Note: the PDK is modified. The flow below ran on IHP SG13G2 with a modified .lib file, in which the cells' delays, pin capacitances and power were randomly rescaled. The results are therefore not those of the original IHP SG13G2. The other PDK files (.lef, .gds, wire RC) are unchanged.

`src/rtl/sram_like_arbiter.sv`:
```
// sram_like_arbiter: two SRAM-like masters (instruction, data) sharing one
// SRAM-like downstream port. Data normally wins; a starve counter forces an
// instruction grant after STARVE_LIMIT consecutive data grants. An in-order
// ID FIFO routes each downstream data_ok back to the port that issued it.
module sram_like_arbiter #(
  parameter int DEPTH        = 4,
  parameter int STARVE_LIMIT = 3
) (
  input  logic                     clk,
  input  logic                     resetn,

  input  logic                     inst_req,
  input  logic                     inst_wr,
  input  logic [1:0]               inst_size,
  input  logic [3:0]               inst_wstrb,
  input  logic [31:0]              inst_addr,
  input  logic [31:0]              inst_wdata,
  output logic                     inst_addr_ok,
  output logic                     inst_data_ok,
  output logic [31:0]              inst_rdata,

  input  logic                     data_req,
  input  logic                     data_wr,
  input  logic [1:0]               data_size,
  input  logic [3:0]               data_wstrb,
  input  logic [31:0]              data_addr,
  input  logic [31:0]              data_wdata,
  output logic                     data_addr_ok,
  output logic                     data_data_ok,
  output logic [31:0]              data_rdata,

  output logic                     m_req,
  output logic                     m_wr,
  output logic [1:0]               m_size,
  output logic [3:0]               m_wstrb,
  output logic [31:0]              m_addr,
  output logic [31:0]              m_wdata,
  input  logic                     m_addr_ok,
  input  logic                     m_data_ok,
  input  logic [31:0]              m_rdata,

  output logic [$clog2(DEPTH):0]   outstanding,
  output logic                     err_spurious
);

  localparam int PW = $clog2(DEPTH);
  localparam int SW = (STARVE_LIMIT < 1) ? 1 : $clog2(STARVE_LIMIT + 1);

  typedef enum logic [1:0] {
    IDLE,
    HOLD_INST,
    HOLD_DATA
  } state_t;

  state_t          state;
  logic            sel_data;
  logic            sel_req;
  logic            starved;
  logic            full;
  logic            empty;
  logic            handshake;
  logic            pop;
  logic            head_is_data;
  logic [SW-1:0]   starve_cnt;
  logic [DEPTH-1:0] id_fifo;
  logic [PW-1:0]   wr_ptr;
  logic [PW-1:0]   rd_ptr;

  // Source selection: a held source stays locked; otherwise data wins unless inst is starved
  always_comb begin
    starved  = (starve_cnt == SW'(STARVE_LIMIT)) && inst_req;
    sel_data = 1'b0;
    case (state)
      HOLD_INST: sel_data = 1'b0;
      HOLD_DATA: sel_data = 1'b1;
      default:   sel_data = starved ? 1'b0 : data_req;
    endcase
  end

  // Downstream request fields mux from the selected source
  always_comb begin
    sel_req = inst_req;
    m_wr    = inst_wr;
    m_size  = inst_size;
    m_wstrb = inst_wstrb;
    m_addr  = inst_addr;
    m_wdata = inst_wdata;
    if (sel_data) begin
      sel_req = data_req;
      m_wr    = data_wr;
      m_size  = data_size;
      m_wstrb = data_wstrb;
      m_addr  = data_addr;
      m_wdata = data_wdata;
    end
  end

  // Request/response routing; full is judged on the registered count only,
  // so m_data_ok never reaches m_req combinationally
  always_comb begin
    full         = (outstanding == (PW + 1)'(DEPTH));
    empty        = (outstanding == '0);
    m_req        = sel_req & ~full & resetn;
    handshake    = m_req & m_addr_ok;
    inst_addr_ok = handshake & ~sel_data;
    data_addr_ok = handshake & sel_data;
    pop          = m_data_ok & ~empty;
    head_is_data = id_fifo[rd_ptr];
    inst_data_ok = pop & ~head_is_data;
    data_data_ok = pop & head_is_data;
    inst_rdata   = m_rdata;
    data_rdata   = m_rdata;
  end

  // Grant FSM: lock the selected source while the downstream stalls its address phase
  always_ff @(posedge clk or negedge resetn) begin
    if (!resetn) begin
      state <= IDLE;
    end else if (handshake) begin
      state <= IDLE;
    end else if (m_req) begin
      state <= sel_data ? HOLD_DATA : HOLD_INST;
    end
  end

  // Starve counter: counts back-to-back data grants while inst is waiting
  always_ff @(posedge clk or negedge resetn) begin
    if (!resetn) begin
      starve_cnt <= '0;
    end else if (handshake && !sel_data) begin
      starve_cnt <= '0;
    end else if (!inst_req) begin
      starve_cnt <= '0;
    end else if (handshake && sel_data && (starve_cnt != SW'(STARVE_LIMIT))) begin
      starve_cnt <= starve_cnt + 1'b1;
    end
  end

  // In-order ID FIFO with wrapping pointers and occupancy count
  always_ff @(posedge clk or negedge resetn) begin
    if (!resetn) begin
      id_fifo     <= '0;
      wr_ptr      <= '0;
      rd_ptr      <= '0;
      outstanding <= '0;
    end else begin
      if (handshake) begin
        id_fifo[wr_ptr] <= sel_data;
        wr_ptr          <= wr_ptr + 1'b1;
      end
      if (pop) begin
        rd_ptr <= rd_ptr + 1'b1;
      end
      case ({handshake, pop})
        2'b10:   outstanding <= outstanding + 1'b1;
        2'b01:   outstanding <= outstanding - 1'b1;
        default: outstanding <= outstanding;
      endcase
    end
  end

  // Sticky flag for a downstream response with nothing outstanding
  always_ff @(posedge clk or negedge resetn) begin
    if (!resetn) begin
      err_spurious <= 1'b0;
    end else if (m_data_ok && empty) begin
      err_spurious <= 1'b1;
    end
  end

endmodule

```
`config.mk`:
```
export PLATFORM = ihp-sg13g2
export DESIGN_NAME = sram_like_arbiter
export DESIGN_NICKNAME = d
export VERILOG_FILES = /design/src/rtl/sram_like_arbiter.sv
export SDC_FILE = /design/constraint.sdc
export NUM_CORES = 1
export LEC_CHECK = 0
export ABC_AREA = 1
export CAP_MARGIN = 0
export CORE_AREA = 20 20 116 119
export CTS_CLUSTER_SIZE = 4
export DETAILED_ROUTE_END_ITERATION = 7
export DIE_AREA = 0 0 136 139
export DONT_BUFFER_PORTS = 1
export GPL_TIMING_DRIVEN = 0
export LIB_FILES = /design/modified/sg13g2_stdcell_typ_1p20V_25C.lib
export PLACE_DENSITY = 0.57
export SYNTH_ARGS = -nofsm -noshare
export SYNTH_HDL_FRONTEND = slang
export SYNTH_SLANG_ARGS = --single-unit
```
`constraint.sdc`:
```
create_clock -name clk -period 3 [get_ports clk]
set_input_delay 0.45 -clock clk [delete_from_list [all_inputs] [get_ports clk]]
set_output_delay 0.45 -clock clk [all_outputs]
set_load 0.03 [all_outputs]
```
`ihp-sg13g2_excerpts/config.mk`:
```
# Excerpt of ihp-sg13g2/config.mk
# A value set with ?= is a default, which the design's own settings replace.
export DONT_USE_CELLS += \
sg13g2_lgcp_1 \
sg13g2_sighold \
sg13g2_slgcp_1 \
sg13g2_dfrbp_2
export IO_PLACER_V ?= Metal2
export IO_PLACER_H ?= Metal3
export CORE_MARGIN ?= 17.5
export PLACE_DENSITY ?= 0.65
export MIN_ROUTING_LAYER    ?= Metal2
export MAX_ROUTING_LAYER    ?= Metal5
```
`ihp-sg13g2_excerpts/tech.lef`:
```
# Excerpt of ihp-sg13g2/lef/sg13g2_tech.lef
LAYER Metal2
  TYPE ROUTING ;
  DIRECTION VERTICAL ;
  PITCH 0.48 ;
  WIDTH 0.20 ;
END Metal2
LAYER Metal3
  TYPE ROUTING ;
  DIRECTION HORIZONTAL ;
  PITCH 0.42 ;
  WIDTH 0.20 ;
END Metal3
LAYER Metal4
  TYPE ROUTING ;
  DIRECTION VERTICAL ;
  PITCH 0.48 ;
  WIDTH 0.20 ;
END Metal4
LAYER Metal5
  TYPE ROUTING ;
  DIRECTION HORIZONTAL ;
  PITCH 0.42 ;
  WIDTH 0.20 ;
END Metal5
# Excerpt of ihp-sg13g2/lef/sg13g2_stdcell.lef
SITE CoreSite
  CLASS CORE ;
  SIZE 0.48 BY 3.78 ;
END CoreSite
```
`ihp-sg13g2_excerpts/setRC.tcl`:
```
# Excerpt of ihp-sg13g2/setRC.tcl
# kohm/um and pF/um, for estimates until the routed wires are extracted.
set_layer_rc -layer Metal2 -resistance 2.53519E-03 -capacitance 1.69121E-04
set_layer_rc -layer Metal3 -resistance 1.54329E-03 -capacitance 1.82832E-04
set_layer_rc -layer Metal4 -resistance 6.31424E-04 -capacitance 1.66454E-04
set_layer_rc -layer Metal5 -resistance 6.84051E-04 -capacitance 8.57431E-05
set_wire_rc -signal -resistance 2.07259E-03 -capacitance 1.73072E-04
set_wire_rc -clock -resistance 2.48603E-03 -capacitance 1.44812E-04
```
`ihp-sg13g2_excerpts/modified/cells.lib`:
```
/* modified .lib: these are not the original PDK's values */
/* Excerpt of the modified library that the flow read. It holds, for a selection of cell families,
   the type with the most total area after synthesis of run 1. It also covers part of the worst
   setup path after synthesis of run 1. Some of that path's arcs have their delay table, with only
   the index points near the path's slews and loads. Where several tables fit an arc's edges, the
   slowest sets its delay; tables that set no delay on this path are left out. The other tables are
   samples, cut to their first index points. Other cells, attributes and tables are omitted. */
/* /design/modified/sg13g2_stdcell_typ_1p20V_25C.lib (modified) */
library (sg13g2_stdcell_typ_1p20V_25C) {
  delay_model : table_lookup;
  capacitive_load_unit (1,pf);
  leakage_power_unit : "1pW";
  time_unit : "1ns";
  voltage_unit : "1V";
  nom_voltage : 1.2;
  power_lut_template (POWER_7x7ds1) {
    variable_1 : input_transition_time;
    variable_2 : total_output_net_capacitance;
  }
  lu_table_template (TIMING_DELAY_7x7ds1) {
    variable_1 : input_net_transition;
    variable_2 : total_output_net_capacitance;
  }
  power_lut_template (passive_POWER_7x1ds1) {
    variable_1 : input_transition_time;
  }
  cell (sg13g2_a21oi_1) {
    area : 9.072;
    cell_leakage_power : 88.1473;
    pin (Y) {
      direction : "output";
      function : "!((A1*A2)+B1)";
      max_capacitance : 0.3;
      timing () {
        related_pin : "A1";
        timing_sense : negative_unate;
        timing_type : combinational;
        cell_rise (TIMING_DELAY_7x7ds1) {
          index_1 ("0.0186, 0.0966, 0.174");
          index_2 ("0.001, 0.0234, 0.039");
          values ( \
            "0.0469102, 0.178703, 0.268736", \
            "0.0726478, 0.211162, 0.301619", \
            "0.0867366, 0.238452, 0.33006" \
          );
        }
      }
    }
    pin (A1) {
      direction : "input";
      capacitance : 0.00358656;
      rise_capacitance : 0.00355324;
      fall_capacitance : 0.00361988;
    }
    pin (A2) {
      direction : "input";
      capacitance : 0.00362889;
      rise_capacitance : 0.00368403;
      fall_capacitance : 0.00357376;
    }
    pin (B1) {
      direction : "input";
      capacitance : 0.00342517;
      rise_capacitance : 0.00350907;
      fall_capacitance : 0.00334127;
    }
  }
  cell (sg13g2_buf_1) {
    area : 7.2576;
    cell_leakage_power : 131.277;
    pin (X) {
      direction : "output";
      function : "A";
      max_capacitance : 0.3;
      internal_power () {
        related_pin : "A";
        rise_power (POWER_7x7ds1) {
          index_1 ("0.0186, 0.0966, 0.174");
          index_2 ("0.001, 0.0234");
          values ( \
            "0.00554299, 0.00594069", \
            "0.00527976, 0.00560574", \
            "0.00531661, 0.00555574" \
          );
        }
      }
    }
    pin (A) {
      direction : "input";
      capacitance : 0.00278397;
      rise_capacitance : 0.00282006;
      fall_capacitance : 0.00274788;
    }
  }
  cell (sg13g2_buf_16) {
    area : 45.36;
    pin (X) {
      direction : "output";
      function : "A";
      max_capacitance : 4.8;
      timing () {
        related_pin : "A";
        timing_sense : positive_unate;
        timing_type : combinational;
        cell_rise (TIMING_DELAY_7x7ds1) {
          index_1 ("0.0186, 0.0966");
          index_2 ("0.001, 0.3744, 0.624");
          values ( \
            "0.0873126, 0.20271, 0.271445", \
            "0.146032, 0.263291, 0.331881" \
          );
        }
      }
    }
    pin (A) {
      direction : "input";
      capacitance : 0.0209714;
      rise_capacitance : 0.021323;
      fall_capacitance : 0.0206197;
    }
  }
  cell (sg13g2_buf_8) {
    area : 23.5872;
    pin (X) {
      direction : "output";
      function : "A";
      max_capacitance : 2.4;
      timing () {
        related_pin : "A";
        timing_sense : positive_unate;
        timing_type : combinational;
        cell_rise (TIMING_DELAY_7x7ds1) {
          index_1 ("0.0186, 0.0966");
          index_2 ("0.001, 0.1872, 0.312");
          values ( \
            "0.0871578, 0.200789, 0.269222", \
            "0.146138, 0.261604, 0.329804" \
          );
        }
      }
    }
    pin (A) {
      direction : "input";
      capacitance : 0.0105359;
      rise_capacitance : 0.0107119;
      fall_capacitance : 0.0103599;
    }
  }
  cell (sg13g2_dfrbpq_1) {
    area : 48.9888;
    cell_leakage_power : 316.52;
    pin (Q) {
      direction : "output";
      function : "IQ";
      max_capacitance : 0.3;
      timing () {
        related_pin : "CLK";
        timing_sense : non_unate;
        timing_type : rising_edge;
        cell_rise (TIMING_DELAY_7x7ds1) {
          index_1 ("0.0186, 0.0966");
          index_2 ("0.001, 0.0234, 0.039");
          values ( \
            "0.201642, 0.285807, 0.341685", \
            "0.250109, 0.335016, 0.391043" \
          );
        }
      }
    }
    pin (CLK) {
      direction : "input";
      capacitance : 0.00324053;
      rise_capacitance : 0.00347414;
      fall_capacitance : 0.00296797;
      internal_power () {
        rise_power (passive_POWER_7x1ds1) {
          index_1 ("0.0186, 0.0966, 0.174");
          values ( \
            "0.0193319, 0.0186559, 0.0187021" \
          );
        }
      }
    }
    pin (D) {
      direction : "input";
      capacitance : 0.00166096;
      rise_capacitance : 0.00164915;
      fall_capacitance : 0.00167277;
    }
    pin (RESET_B) {
      direction : "input";
      capacitance : 0.00595139;
      rise_capacitance : 0.00596301;
      fall_capacitance : 0.0059417;
    }
    ff (IQ,IQN) {
      clear : "RESET_B'";
      clocked_on : "CLK";
      next_state : "D";
    }
  }
  cell (sg13g2_inv_1) {
    area : 5.4432;
    cell_leakage_power : 63.6332;
    pin (Y) {
      direction : "output";
      function : "!(A)";
      max_capacitance : 0.3;
      timing () {
        related_pin : "A";
        timing_sense : negative_unate;
        timing_type : combinational;
        cell_rise (TIMING_DELAY_7x7ds1) {
          index_1 ("0.0186, 0.0966");
          index_2 ("0.001, 0.0234");
          values ( \
            "0.0292019, 0.120554", \
            "0.0565634, 0.180878" \
          );
        }
      }
    }
    pin (A) {
      direction : "input";
      capacitance : 0.00301082;
      rise_capacitance : 0.00306516;
      fall_capacitance : 0.0029565;
    }
  }
  cell (sg13g2_mux2_1) {
    area : 18.144;
    cell_leakage_power : 221.705;
    pin (X) {
      direction : "output";
      function : "(!S*A0)+(S*A1)";
      max_capacitance : 0.3;
      timing () {
        related_pin : "S";
        timing_sense : negative_unate;
        timing_type : combinational;
        when : "(A0 * !A1)";
        cell_fall (TIMING_DELAY_7x7ds1) {
          index_1 ("0.0186, 0.0966, 0.174");
          index_2 ("0.0234, 0.039");
          values ( \
            "0.235387, 0.276933", \
            "0.273697, 0.315383", \
            "0.298026, 0.339884" \
          );
        }
      }
      internal_power () {
        related_pin : "S";
        rise_power (POWER_7x7ds1) {
          index_1 ("0.0186, 0.0966, 0.174");
          index_2 ("0.001, 0.0234");
          values ( \
            "0.00943984, 0.00983566", \
            "0.00934485, 0.0097206", \
            "0.0093124, 0.00961452" \
          );
        }
      }
    }
    pin (A0) {
      direction : "input";
      capacitance : 0.00336447;
      rise_capacitance : 0.00341584;
      fall_capacitance : 0.00331308;
    }
    pin (A1) {
      direction : "input";
      capacitance : 0.00349038;
      rise_capacitance : 0.00354155;
      fall_capacitance : 0.00343921;
    }
    pin (S) {
      direction : "input";
      capacitance : 0.00611088;
      rise_capacitance : 0.00616687;
      fall_capacitance : 0.00605488;
    }
  }
  cell (sg13g2_nand2_1) {
    area : 7.2576;
    cell_leakage_power : 74.746;
    pin (Y) {
      direction : "output";
      function : "!(A*B)";
      max_capacitance : 0.3;
      timing () {
        related_pin : "A";
        timing_sense : negative_unate;
        timing_type : combinational;
        cell_rise (TIMING_DELAY_7x7ds1) {
          index_1 ("0.0186, 0.0966");
          index_2 ("0.001, 0.0234, 0.039");
          values ( \
            "0.0236267, 0.0903347, 0.1353", \
            "0.0454538, 0.134694, 0.181263" \
          );
        }
      }
    }
    pin (A) {
      direction : "input";
      capacitance : 0.00354969;
      rise_capacitance : 0.003601;
      fall_capacitance : 0.00349839;
    }
    pin (B) {
      direction : "input";
      capacitance : 0.00366309;
      rise_capacitance : 0.00380812;
      fall_capacitance : 0.00351805;
    }
  }
  cell (sg13g2_nor2_1) {
    area : 7.2576;
    cell_leakage_power : 85.4112;
    pin (Y) {
      direction : "output";
      function : "!(A+B)";
      max_capacitance : 0.3;
    }
    pin (A) {
      direction : "input";
      capacitance : 0.00322312;
      rise_capacitance : 0.00319291;
      fall_capacitance : 0.00325333;
    }
    pin (B) {
      direction : "input";
      capacitance : 0.0030942;
      rise_capacitance : 0.00317234;
      fall_capacitance : 0.00301606;
    }
  }
  cell (sg13g2_nor2_2) {
    area : 10.8864;
    pin (Y) {
      direction : "output";
      function : "!(A+B)";
      max_capacitance : 0.3;
      timing () {
        related_pin : "A";
        timing_sense : negative_unate;
        timing_type : combinational;
        cell_fall (TIMING_DELAY_7x7ds1) {
          index_1 ("0.0186, 0.0966");
          index_2 ("0.001, 0.0234");
          values ( \
            "0.022699, 0.0487842", \
            "0.0469343, 0.0882874" \
          );
        }
      }
      timing () {
        related_pin : "B";
        timing_sense : negative_unate;
        timing_type : combinational;
        cell_rise (TIMING_DELAY_7x7ds1) {
          index_1 ("0.0186, 0.0966, 0.174");
          index_2 ("0.001, 0.0234");
          values ( \
            "0.0298185, 0.0953445", \
            "0.0495215, 0.127912", \
            "0.0596602, 0.155148" \
          );
        }
      }
    }
    pin (A) {
      direction : "input";
      capacitance : 0.00615152;
      rise_capacitance : 0.00610306;
      fall_capacitance : 0.00619998;
    }
    pin (B) {
      direction : "input";
      capacitance : 0.00594058;
      rise_capacitance : 0.00609619;
      fall_capacitance : 0.00578496;
    }
  }
  cell (sg13g2_nor2b_2) {
    area : 12.7008;
    pin (Y) {
      direction : "output";
      function : "!(A+!B_N)";
      max_capacitance : 0.6;
      timing () {
        related_pin : "B_N";
        timing_sense : positive_unate;
        timing_type : combinational;
        cell_rise (TIMING_DELAY_7x7ds1) {
          index_1 ("0.0186, 0.0966");
          index_2 ("0.001, 0.0468");
          values ( \
            "0.075415, 0.205423", \
            "0.111921, 0.242042" \
          );
        }
      }
    }
    pin (A) {
      direction : "input";
      capacitance : 0.00601195;
      rise_capacitance : 0.00617766;
      fall_capacitance : 0.00584625;
    }
    pin (B_N) {
      direction : "input";
      capacitance : 0.0028413;
      rise_capacitance : 0.00288852;
      fall_capacitance : 0.00279408;
    }
  }
  cell (sg13g2_o21ai_1) {
    area : 9.072;
    cell_leakage_power : 120.308;
    pin (Y) {
      direction : "output";
      function : "!((A1+A2)*B1)";
      max_capacitance : 0.3;
      timing () {
        related_pin : "A1";
        timing_sense : negative_unate;
        timing_type : combinational;
        cell_rise (TIMING_DELAY_7x7ds1) {
          index_1 ("0.0186, 0.0966, 0.174");
          index_2 ("0.001, 0.0234, 0.039");
          values ( \
            "0.0621626, 0.207973, 0.307815", \
            "0.0886739, 0.23811, 0.338215", \
            "0.105912, 0.263901, 0.364373" \
          );
        }
      }
    }
    pin (A1) {
      direction : "input";
      capacitance : 0.00397843;
      rise_capacitance : 0.00408773;
      fall_capacitance : 0.00386913;
    }
    pin (A2) {
      direction : "input";
      capacitance : 0.00394191;
      rise_capacitance : 0.0041625;
      fall_capacitance : 0.00372132;
    }
    pin (B1) {
      direction : "input";
      capacitance : 0.00378736;
      rise_capacitance : 0.00389355;
      fall_capacitance : 0.00368118;
    }
  }
  cell (sg13g2_xnor2_1) {
    area : 14.5152;
    cell_leakage_power : 181.133;
    pin (Y) {
      direction : "output";
      function : "!(A^B)";
      max_capacitance : 0.3;
      timing () {
        related_pin : "A";
        timing_sense : non_unate;
        timing_type : combinational;
        cell_rise (TIMING_DELAY_7x7ds1) {
          index_1 ("0.0186, 0.0966, 0.174");
          index_2 ("0.001, 0.0234, 0.039");
          values ( \
            "0.0625555, 0.214377, 0.317799", \
            "0.0942285, 0.25137, 0.355211", \
            "0.113904, 0.283322, 0.388059" \
          );
        }
      }
    }
    pin (A) {
      direction : "input";
      capacitance : 0.00680237;
      rise_capacitance : 0.00684253;
      fall_capacitance : 0.00676221;
    }
    pin (B) {
      direction : "input";
      capacitance : 0.00615686;
      rise_capacitance : 0.00618263;
      fall_capacitance : 0.00613108;
    }
  }
}
```
Results with the modified .lib:
; Yosys cells after proc, flatten, opt, wreduce, memory -nomap -nowiden
; Index checks and enable logic that the tools add are counted.
[word_totals]
in_bits = 180
reg_bits = 16
out_inout_bits = 144
word_cells = 65
[classes]
bitwise_logic = 12
mux = 20
n_addsub = 5
n_reduce_logical = 10
magnitude_cmp = 3
eq_ne = 8
[op_table]
columns = op, count
row1 = $mux 32, 2
row2 = $mux 2, 7
row3 = $and 1x1->1, 8
row4 = $add 2x1->2 const B, 3
row5 = $eq 2x2->1 const B, 3
row6 = $logic_and 1x1->1, 6
row7 = $lt 2x3->1 const B, 2
row8 = $pmux 3 s2, 1
row9 = $mux 1, 5
row10 = $bwmux 4, 1
row11 = $eq 2x1->1 const B, 2
row12 = $mux 4, 1
row13 = $not 1->1, 4
row14 = $reduce_bool 2->1, 2
row15 = $add 3x1->3 const B, 1
row16 = $eq 3x3->1 const B, 1
row17 = $logic_not 3->1, 1
row18 = $ne 3x1->1 const B, 1
row19 = $sub 3x1->3 const B, 1
row20 = $bmux 1 s2, 1
row21 = $demux 1 s2, 1
row22 = $ge 2x1->1 const B, 1
row23 = $ne 2x2->1 const B, 1
row24 = $pmux 1 s2, 1
row25 = $logic_not 1->1, 1

; Logic depth before layout (Yosys ltp)
; Gate-level depths: netlist of run 1.
[depth]
depth_word = 13
ltp_mapped = 11

; Least setup slack after synthesis of run 1
; Ideal clock, no wire load.
[synth_timing]
path_kind = input to output
from = input port inst_req
to = output port m_size[0]
path_buffers = 3
arrival_ps = 1366
path_stages = 7
path_slack_ps = 1184
path_cell_list = nor2b_2 nor2_2 nor2_2 buf_8 buf_16 buf_16 mux2_1
[synth_between]
elab_chain_cells = 4
[synth_rtl]
columns = item, line_no
row1 = from (decl), 12  ; input logic inst_req,
row2 = $logic_and 1x1->1, 71  ; starved = (starve_cnt == SW'(STARVE_LIMIT)) && inst_req;
row3 = $mux 1, 76  ; default: sel_data = starved ? 1'b0 : data_req;
row4 = $pmux 1 s2, 73  ; case (state)
row5 = $mux 2, 88  ; if (sel_data) begin
row6 = to (decl), 34  ; output logic [1:0] m_size,
; No other way between the ends.

; Worst setup path in the final report of run 1
[layout_timing]
from = register state[1]
to = output port m_wdata[3]
[layout_between]
elab_chain_cells = 3
word_cells_on_any_way = 4
classes_between = 2 x eq/ne / 2 x mux
[layout_rtl]
columns = item, line_no
row1 = from (decl), 55  ; state_t state;
row2 = from (signal assigned), 122  ; state <= sel_data ? HOLD_DATA : HOLD_INST;
row3 = $eq 2x2->1 or $eq 2x1->1 (tied branches), 73
row4 = $pmux 1 s2 (*), 73
row5 = $mux 32 (*), 88
row6 = to (decl), 37  ; output logic [31:0] m_wdata,
; Every way passes the cells marked *; elsewhere a longest branch is shown, timed or not.

; Cells and area after synthesis of run 1, for the excerpt's cell types
[synth_cells_by_type]
columns = cell, count, total_area_um2
row1 = mux2_1, 65, 1179.4
row2 = dfrbpq_1, 16, 783.8
row3 = buf_1, 64, 464.5
row4 = nor2_1, 21, 152.4
row5 = buf_8, 6, 141.5
row6 = buf_16, 3, 136.1
row7 = nand2_1, 12, 87.1
row8 = nor2_2, 6, 65.3
row9 = a21oi_1, 7, 63.5
row10 = o21ai_1, 7, 63.5
row11 = inv_1, 8, 43.5
row12 = xnor2_1, 3, 43.5
row13 = nor2b_2, 1, 12.7
row14 = types not in the excerpt (10), 28, 339.3
row15 = total, 247, 3576.1

; Cell delays on the worst setup path before layout of run 1
; Ideal clock, no wire load.
[synth_launch]
path_kind = input to output
port_arrival_ns = 0.4500
[synth_arcs]
columns = cell, pins, edges, input_transition_ns, fanout, load_cap_pF, arc_delay_ns
row1 = nor2b_2, B_N to Y, rise to rise, 0.0000, 1, 0.0061, 0.0812
row2 = nor2_2, A to Y, rise to fall, 0.0478, 2, 0.0088, 0.0428
row3 = nor2_2, B to Y, fall to rise, 0.0290, 1, 0.0107, 0.0616
row4 = buf_8, A to X, rise to rise, 0.0607, 6, 0.0749, 0.1645
row5 = buf_16, A to X, rise to rise, 0.0804, 10, 0.0888, 0.1613
row6 = buf_16, A to X, rise to rise, 0.0596, 10, 0.0617, 0.1371
row7 = mux2_1, S to X, rise to fall, 0.0482, 1, 0.0300, 0.2676
[synth_path_end]
arrival_ns = 1.3660
required_time_ns = 2.5500
path_slack_ns = 1.1840

Results with the modified .lib:
==> reports/summary.txt, run 1 <==
Crit path max fanout - 8
Tmin final - 2.73 ns
Area growth syn-to-layout - 3.81%
Clock Tree Root - buf_4
Routed wire per std cell - 53.7 um
H-tree depth - 2
Slew Limit Fails - 0
Overall die width - 136 um
Register area share after synthesis - 21.9%
Post-Syn Instances - 247
Max-fanout violation count - 0
Post-DP HPWL - 13300 um
Status - finished, final reports clean
TritonCTS clock tree - built
Fmax - 367 MHz
Routed via count - 1634
Leakage - 0.405 uW
Clock slew at reported path FFs - 0.06 ns
Commonest non-fill, non-tap cells in the layout - buf_1 (69), mux2_1 (65), nor2_1 (21), dfrbpq_1 (16), nand2_1 (12)
Multi-input gate area - 0.00197 sq mm
Tapcell count - 0
FF+latch count, synth - 16
Worst slew pin tran - 0.380 ns
Share of layout cells above drive strength 1 - 15.0%
Longest Clk Path Bufs - 2
DIE HEIGHT - 139 um
Final worst setup slack - 0.274 ns
Arr. time, crit path - 2.28 ns
Sink Count - 16
Setup TNS - 0 ns
PwrDens - 567 mW/mm^2
Hold Path Class - primary input to register
Initial antenna violation count - 0
Antenna Violating Nets Remaining - 0
Syn Std Cell Area - 0.00358 sq mm
WL Metal2 - 6470 um
Core Region - 0.00903 sq mm
Wire length on Metal3 - 6550 um
Register area - 784 sq um
Worst rel slew slack - 84.8%
CP required - 2.55 ns
Ant diodes - 0
Vias in the first global route - 1587
I/O Buffers - 0
# rows - 25
Worst setup EP type - output port
Vias per cell - 6.28
Max-Cap Viols - 0
Die Area - 0.0189 sq mm
Total Wirelength - 14000 um
Maximum number of pins on one net before global-route repair - 18
Detailed Routing Iterations Pass 1 - 4
Top_reg_cell synth - dfrbpq_1
Gr usage total - 8.89%
Overflow after GRT - 0
1st-iter DRT viols - 67
Final hold vios - 0
Worst Skew - 0.00254 ns
Non-Filler Instances - 260
Filler cell count - 562
Starting Density - 39.6%
Final setup fails - 0
Most common cell after layout, fill and taps aside - buf_1
Latest clock arrival within the worst-skew pair - 0.32 ns
Post-Place Worst Slack - 0.0727 ns
Syn Nets - 427
Netlist cell types - 23
WS Path Type - register to output port
Layout Nets - 442
Metal4 routed WL - 757 um
Mapped Avg Cell Area - 14.5 sq um
Warnings from Yosys - 1
DRC - 0
Routability cong. - 0.714
First-pass GRT wire length - 17200 um
TritonCTS Buffers - 5
RSZ-0062 raised after global routing - no
Tcrit/Tclk final - 90.9%
Max VDD drop - 0.00335 V
Crit start category - register
Num ports - 324
Cells after DPL - 254
-- stage by stage --
stage / area [sq um] / utilization (%) / power, uW / hold WS, ns
6_report: 3710 / 41.1 / 2110 / 0.243
3_5_place_dp: 3630 / 40.2 / 2010 / 0.365
5_1_grt: 3710 / 41.1 / 2190 / 0.228
4_1_cts: 3700 / 41.0 / 2120 / 0.238
3_3_place_gp: 3580 / 39.6 / 1990 / 0.365
2_1_floorplan: 3580 / - / 1850 / 0.347
-- synth_stat cells, types with 4 or more instances --
| cell | number | share of area, % |
|---|---|---|
| mux2_1 | 65 | 33 |
| o21ai_1 | 7 | 1.8 |
| dfrbpq_1 | 16 | 22 |
| inv_1 | 8 | 1.2 |
| buf_1 | 64 | 13 |
| buf_8 | 6 | 4.0 |
| mux2_2 | 6 | 3.3 |
| nor2_1 | 21 | 4.3 |
| a21oi_1 | 7 | 1.8 |
| nor2_2 | 6 | 1.8 |
| nand2_1 | 12 | 2.4 |
| nor2b_1 | 4 | 1.0 |
| nand2_2 | 4 | 1.2 |
-- report_power, final --
group	switching, uW	internal (uW)	total [uW]
combinational	675	526	1200
sequential	72.5	719	792
clock	53.7	59.0	113
total	801	1300	2110
-- per-layer routing --
metal | global-route usage [%] | share of wire (%)
Metal5 | 0.430 | 1.2
Metal4 | 1.46 | 5.4
Metal3 | 14.1 | 47
Metal2 | 20.2 | 46
-- critical path: stages, from the launching register on --
cell and delay, ns:
dfrbpq_1 0.28, inv_4 0.06, nand2_2 0.05, nand2_2 0.04, nor2_2 0.03, nor2_2 0.06, buf_8 0.17, buf_16 0.14
buf_2 0.30, buf_16 0.23, buf_2 0.25, mux2_1 0.34
-- final timing paths --
path                                        start  slack (ns)                         to  depth (start not counted)
setup / recovery             state[1]$_DFFE_PN0P_        0.27                 m_wdata[3]                         11
hold / removal                           inst_req        0.24  starve_cnt[1]$_DFFE_PN0P_                          2
setup reg to reg             state[1]$_DFFE_PN0P_        1.14     id_fifo[0]$_DFFE_PN0P_                         11
hold reg to reg            id_fifo[1]$_DFFE_PN0P_        0.38     id_fifo[1]$_DFFE_PN0P_                          2
max in group asynchronous                  resetn        2.72   err_spurious$_DFFE_PN0P_                          0
min in group asynchronous                  resetn        0.25      rd_ptr[0]$_DFFE_PN0P_                          0
-- cell type report --
cell class / count / share of cell area (%)
plain buffers: 73 / 20.0
clock buffers: 5 / 1.96
flip-flops and latches: 16 / 21.1
repair buffers: 8 / 1.71
multi-input cells: 146 / 53.0
inverters: 12 / 2.25
-- logic make-up (layout without fill, tap and decap cells) --
family / count (synthesis) / in the layout / synth area share (%)
multiplexers: 71 / 71 / 36.3
XOR/XNOR: 3 / 3 / 1.22
AND/OR/NAND/NOR: 57 / 57 / 13.6
AO/OA/AOI/OAI: 15 / 15 / 3.85
flip-flops: 16 / 16 / 21.9
buffers and inverters: 85 / 98 / 23.1
-- flip-flops by register name, indices dropped and copies added (netlist names) --
signal and flops:
wr_ptr 2, rd_ptr 2, err_spurious 1, state 2
outstanding 3, id_fifo 4, starve_cnt 2
-- timing repair --
item,4_1_cts,5_1_grt
endpoints found under the hold margin,0,0
setup endpoints to repair,5,13
resized for setup,1,2
setup buffers,0,0
hold buffers,0,0
Note: power is estimated with default switching activity, not from simulation.
==> run 2, diff against run 1 <==
Settings changed: CORE_AREA 20 20 116 119 to 20 20 99 140, DIE_AREA 0 0 136 139 to 0 0 119 160.
Results with the modified .lib:
==> run 2 against run 1 <==
Net effect:
- count of clock-buffer cells in the layout is the same
- largest power group unchanged
- critical path depth shrank 1
- core utilization fell by 0.88 points
- global-route usage is essentially flat
- setup slack worse by 0.043 ns
- clock skew is 0.0018 ns higher
- flip-flop and latch count is the same
- first-iteration DRC count is 10% higher
- combinational power about the same
- sequential share of layout area is the same
==> reports/summary.txt, run 2 (synthesis gave the netlist of run 1 again) <==
Critical Path End - m_wdata[5]
Die Area - 0.0190 sq mm (+0.72%)
Worst slew pin tran - 0.407 ns (+0.0267 ns)
Latest clock arrival within the worst-skew pair - 0.32 ns (about the same)
Post-DP HPWL - 12700 um (-4.2%)
DIE HEIGHT - 160 um (+15%)
WL Metal2 - 7120 um (+10%)
Reg2reg start - starve_cnt[0]$_DFFE_PN0P_
Final hold vios - 0 (unchanged)
Total Wirelength - 13400 um (-4.0%)
Worst rel slew slack - 83.8% (-1.1 points)
# rows - 31 (+24%)
Crit path max fanout - 8 (unchanged)
Wire length on Metal3 - 5960 um (-9.0%)
Status - finished, final reports clean
Worst setup EP type - output port
Tapcell count - 0 (unchanged)
Crit start category - register
Num ports - 324 (unchanged)
R2R Setup Slk - 1.10 ns (-0.04 ns)
Vias per cell - 6.30 (+0.18%)
Clock Tree Root - buf_4
Tmin final - 2.77 ns (+0.0431 ns)
RSZ-0062 raised after global routing - no
Routability cong. - 0.785 (+9.8%)
Total setup buffers inserted after CTS - 0 (unchanged)
Cells after DPL - 254 (unchanged)
Maximum number of pins on one net before global-route repair - 18 (unchanged)
Post-Place Worst Slack - 0.0246 ns (-0.0481 ns)
Max-fanout violation count - 0 (unchanged)
Worst reg2reg path depth - 10 (-1)
First-pass GRT wire length - 17400 um (+1.1%)
Metal4 routed WL - 168 um (-78%)
Routed wire per std cell - 51.5 um (-4.0%)
Non-Filler Instances - 260 (unchanged)
Worst Skew - 0.00433 ns (+0.00179 ns)
Commonest non-fill, non-tap cells in the layout - buf_1 (69), mux2_1 (65), nor2_1 (21), dfrbpq_1 (16), nand2_1 (12)
Max VDD drop - 0.00349 V (+4.0%)
H-tree depth - 2 (unchanged)
1st-iter DRT viols - 74 (+10%)
Antenna Violating Nets Remaining - 0 (unchanged)
CP startpoint - starve_cnt[0]$_DFFE_PN0P_
Max-Cap Viols - 0 (unchanged)
Share of layout cells above drive strength 1 - 15.0% (unchanged)
Vias in the first global route - 1608 (+1.3%)
Final worst setup slack - 0.231 ns (-0.0431 ns)
Fmax - 361 MHz (-1.6%)
Area growth syn-to-layout - 3.81% (unchanged)
Area of placed instances - 0.00363 sq mm (unchanged)
DRC - 0 (unchanged)
Setup TNS - 0 ns (unchanged)
Initial antenna violation count - 0 (unchanged)
Core Region - 0.00922 sq mm (+2.2%)
Arr. time, crit path - 2.32 ns (+0.04 ns)
TritonCTS clock tree - built
Biggest regs - id_fifo x4, outstanding x3
Ant diodes - 0 (unchanged)
I/O Buffers - 0 (unchanged)
Highest routed layer - Metal5
Final setup fails - 0 (unchanged)
Overflow after GRT - 0 (unchanged)
Gr usage total - 8.90% (+0.013 points)
Filler cell count - 591 (+5.2%)
Tcrit/Tclk final - 92.3% (+1.4 points)
Slew Limit Fails - 0 (unchanged)
Clock slew at reported path FFs - 0.06 ns (about the same)
Most flop-heavy register - id_fifo
Worst flop-to-flop path endpoint - id_fifo[2]$_DFFE_PN0P_
WHS - 0.250 ns (+0.00742 ns)
Multi-input gate area - 0.00197 sq mm (unchanged)
Sink Count - 16 (unchanged)
WS Path Type - register to output port
Detailed Routing Iterations Pass 1 - 4 (unchanged)
Overall die width - 119 um (-13%)
PwrDens - 570 mW/mm^2 (+0.39%)
Register area - 784 sq um (unchanged)
TritonCTS Buffers - 5 (unchanged)
Routed via count - 1637 (+0.18%)
Final Cell Area - 0.00371 sq mm (unchanged)
Leakage - 0.414 uW (+2.4%)
Longest Clk Path Bufs - 2 (unchanged)
Hold Path Class - primary input to async pin
CP required - 2.55 ns (about the same)
Starting Density - 38.8% (-0.85 points)
Most common cell after layout, fill and taps aside - buf_1
Max FFs per register - 4 (unchanged)
Layout Nets - 442 (unchanged)
-- run 2: cell counts in the layout (fill, tap and decap cells not counted) --
No cell type changed its count.
-- run 2: final cells by class --
| cell class | count | share of cell area (%) |
|---|---|---|
| clock buffer | 5 | 1.96 |
| multi-input combinational | 146 | 53.0 |
| inverter | 12 | 2.25 |
| buffer | 73 | 20.0 |
| sequential | 16 | 21.1 |
| timing repair buffer | 8 | 1.71 |
-- run 2: worst min path at each step --
| stage | from | endpoint | slack [ns] | depth (start not counted) |
|---|---|---|---|---|
| floorplan | id_fifo[0]$_DFFE_PN0P_ | id_fifo[0]$_DFFE_PN0P_ | 0.35 | 2 |
| global placement | id_fifo[1]$_DFFE_PN0P_ | id_fifo[1]$_DFFE_PN0P_ | 0.37 | 2 |
| detailed placement | id_fifo[1]$_DFFE_PN0P_ | id_fifo[1]$_DFFE_PN0P_ | 0.37 | 2 |
| CTS | resetn | rd_ptr[0]$_DFFE_PN0P_ | 0.25 | 0 |
| global route | resetn | rd_ptr[0]$_DFFE_PN0P_ | 0.22 | 0 |
| finish | resetn | rd_ptr[1]$_DFFE_PN0P_ | 0.25 | 0 |
-- run 2: worst max-delay path: stages (launching register included) --
cell,delay (ns)
dfrbpq_1,0.28
nand2_1,0.10
nor2b_2,0.07
nor2_2,0.05
nor2_2,0.07
buf_8,0.17
buf_16,0.14
buf_2,0.31
buf_16,0.24
buf_2,0.25
mux2_1,0.34
-- run 2: metal layers --
metal | vias to the layer above | track usage, %
Metal1 | 799 | -
Metal2 | 798 | 22.8
Metal3 | 30 | 13.3
Metal4 | 10 | 0.347
Metal5 | - | 0.347
-- run 2: what timing repair did --
action | CTS | global route
hold buffers | 0 | 0
pin swaps | 0 | 0
hold endpoints to repair | 0 | 0
endpoints found under the setup margin | 5 | 13
gates cloned | 0 | 0
resized for setup | 1 | 2
-- run 2: where the power goes --
group	switching (uW)	total [uW]	internal (uW)
logic	677	1200	527
registers	77.7	797	720
clock network	54.6	114	59.0
total	809	2110	1310
-- run 2: through the flow --
stage	util (%)	power, uW
final	40.2	2110
after global routing	40.2	2200
after CTS	40.1	2120
after detailed placement	39.3	2020
after global placement	38.8	1980
after floorplan	-	1850
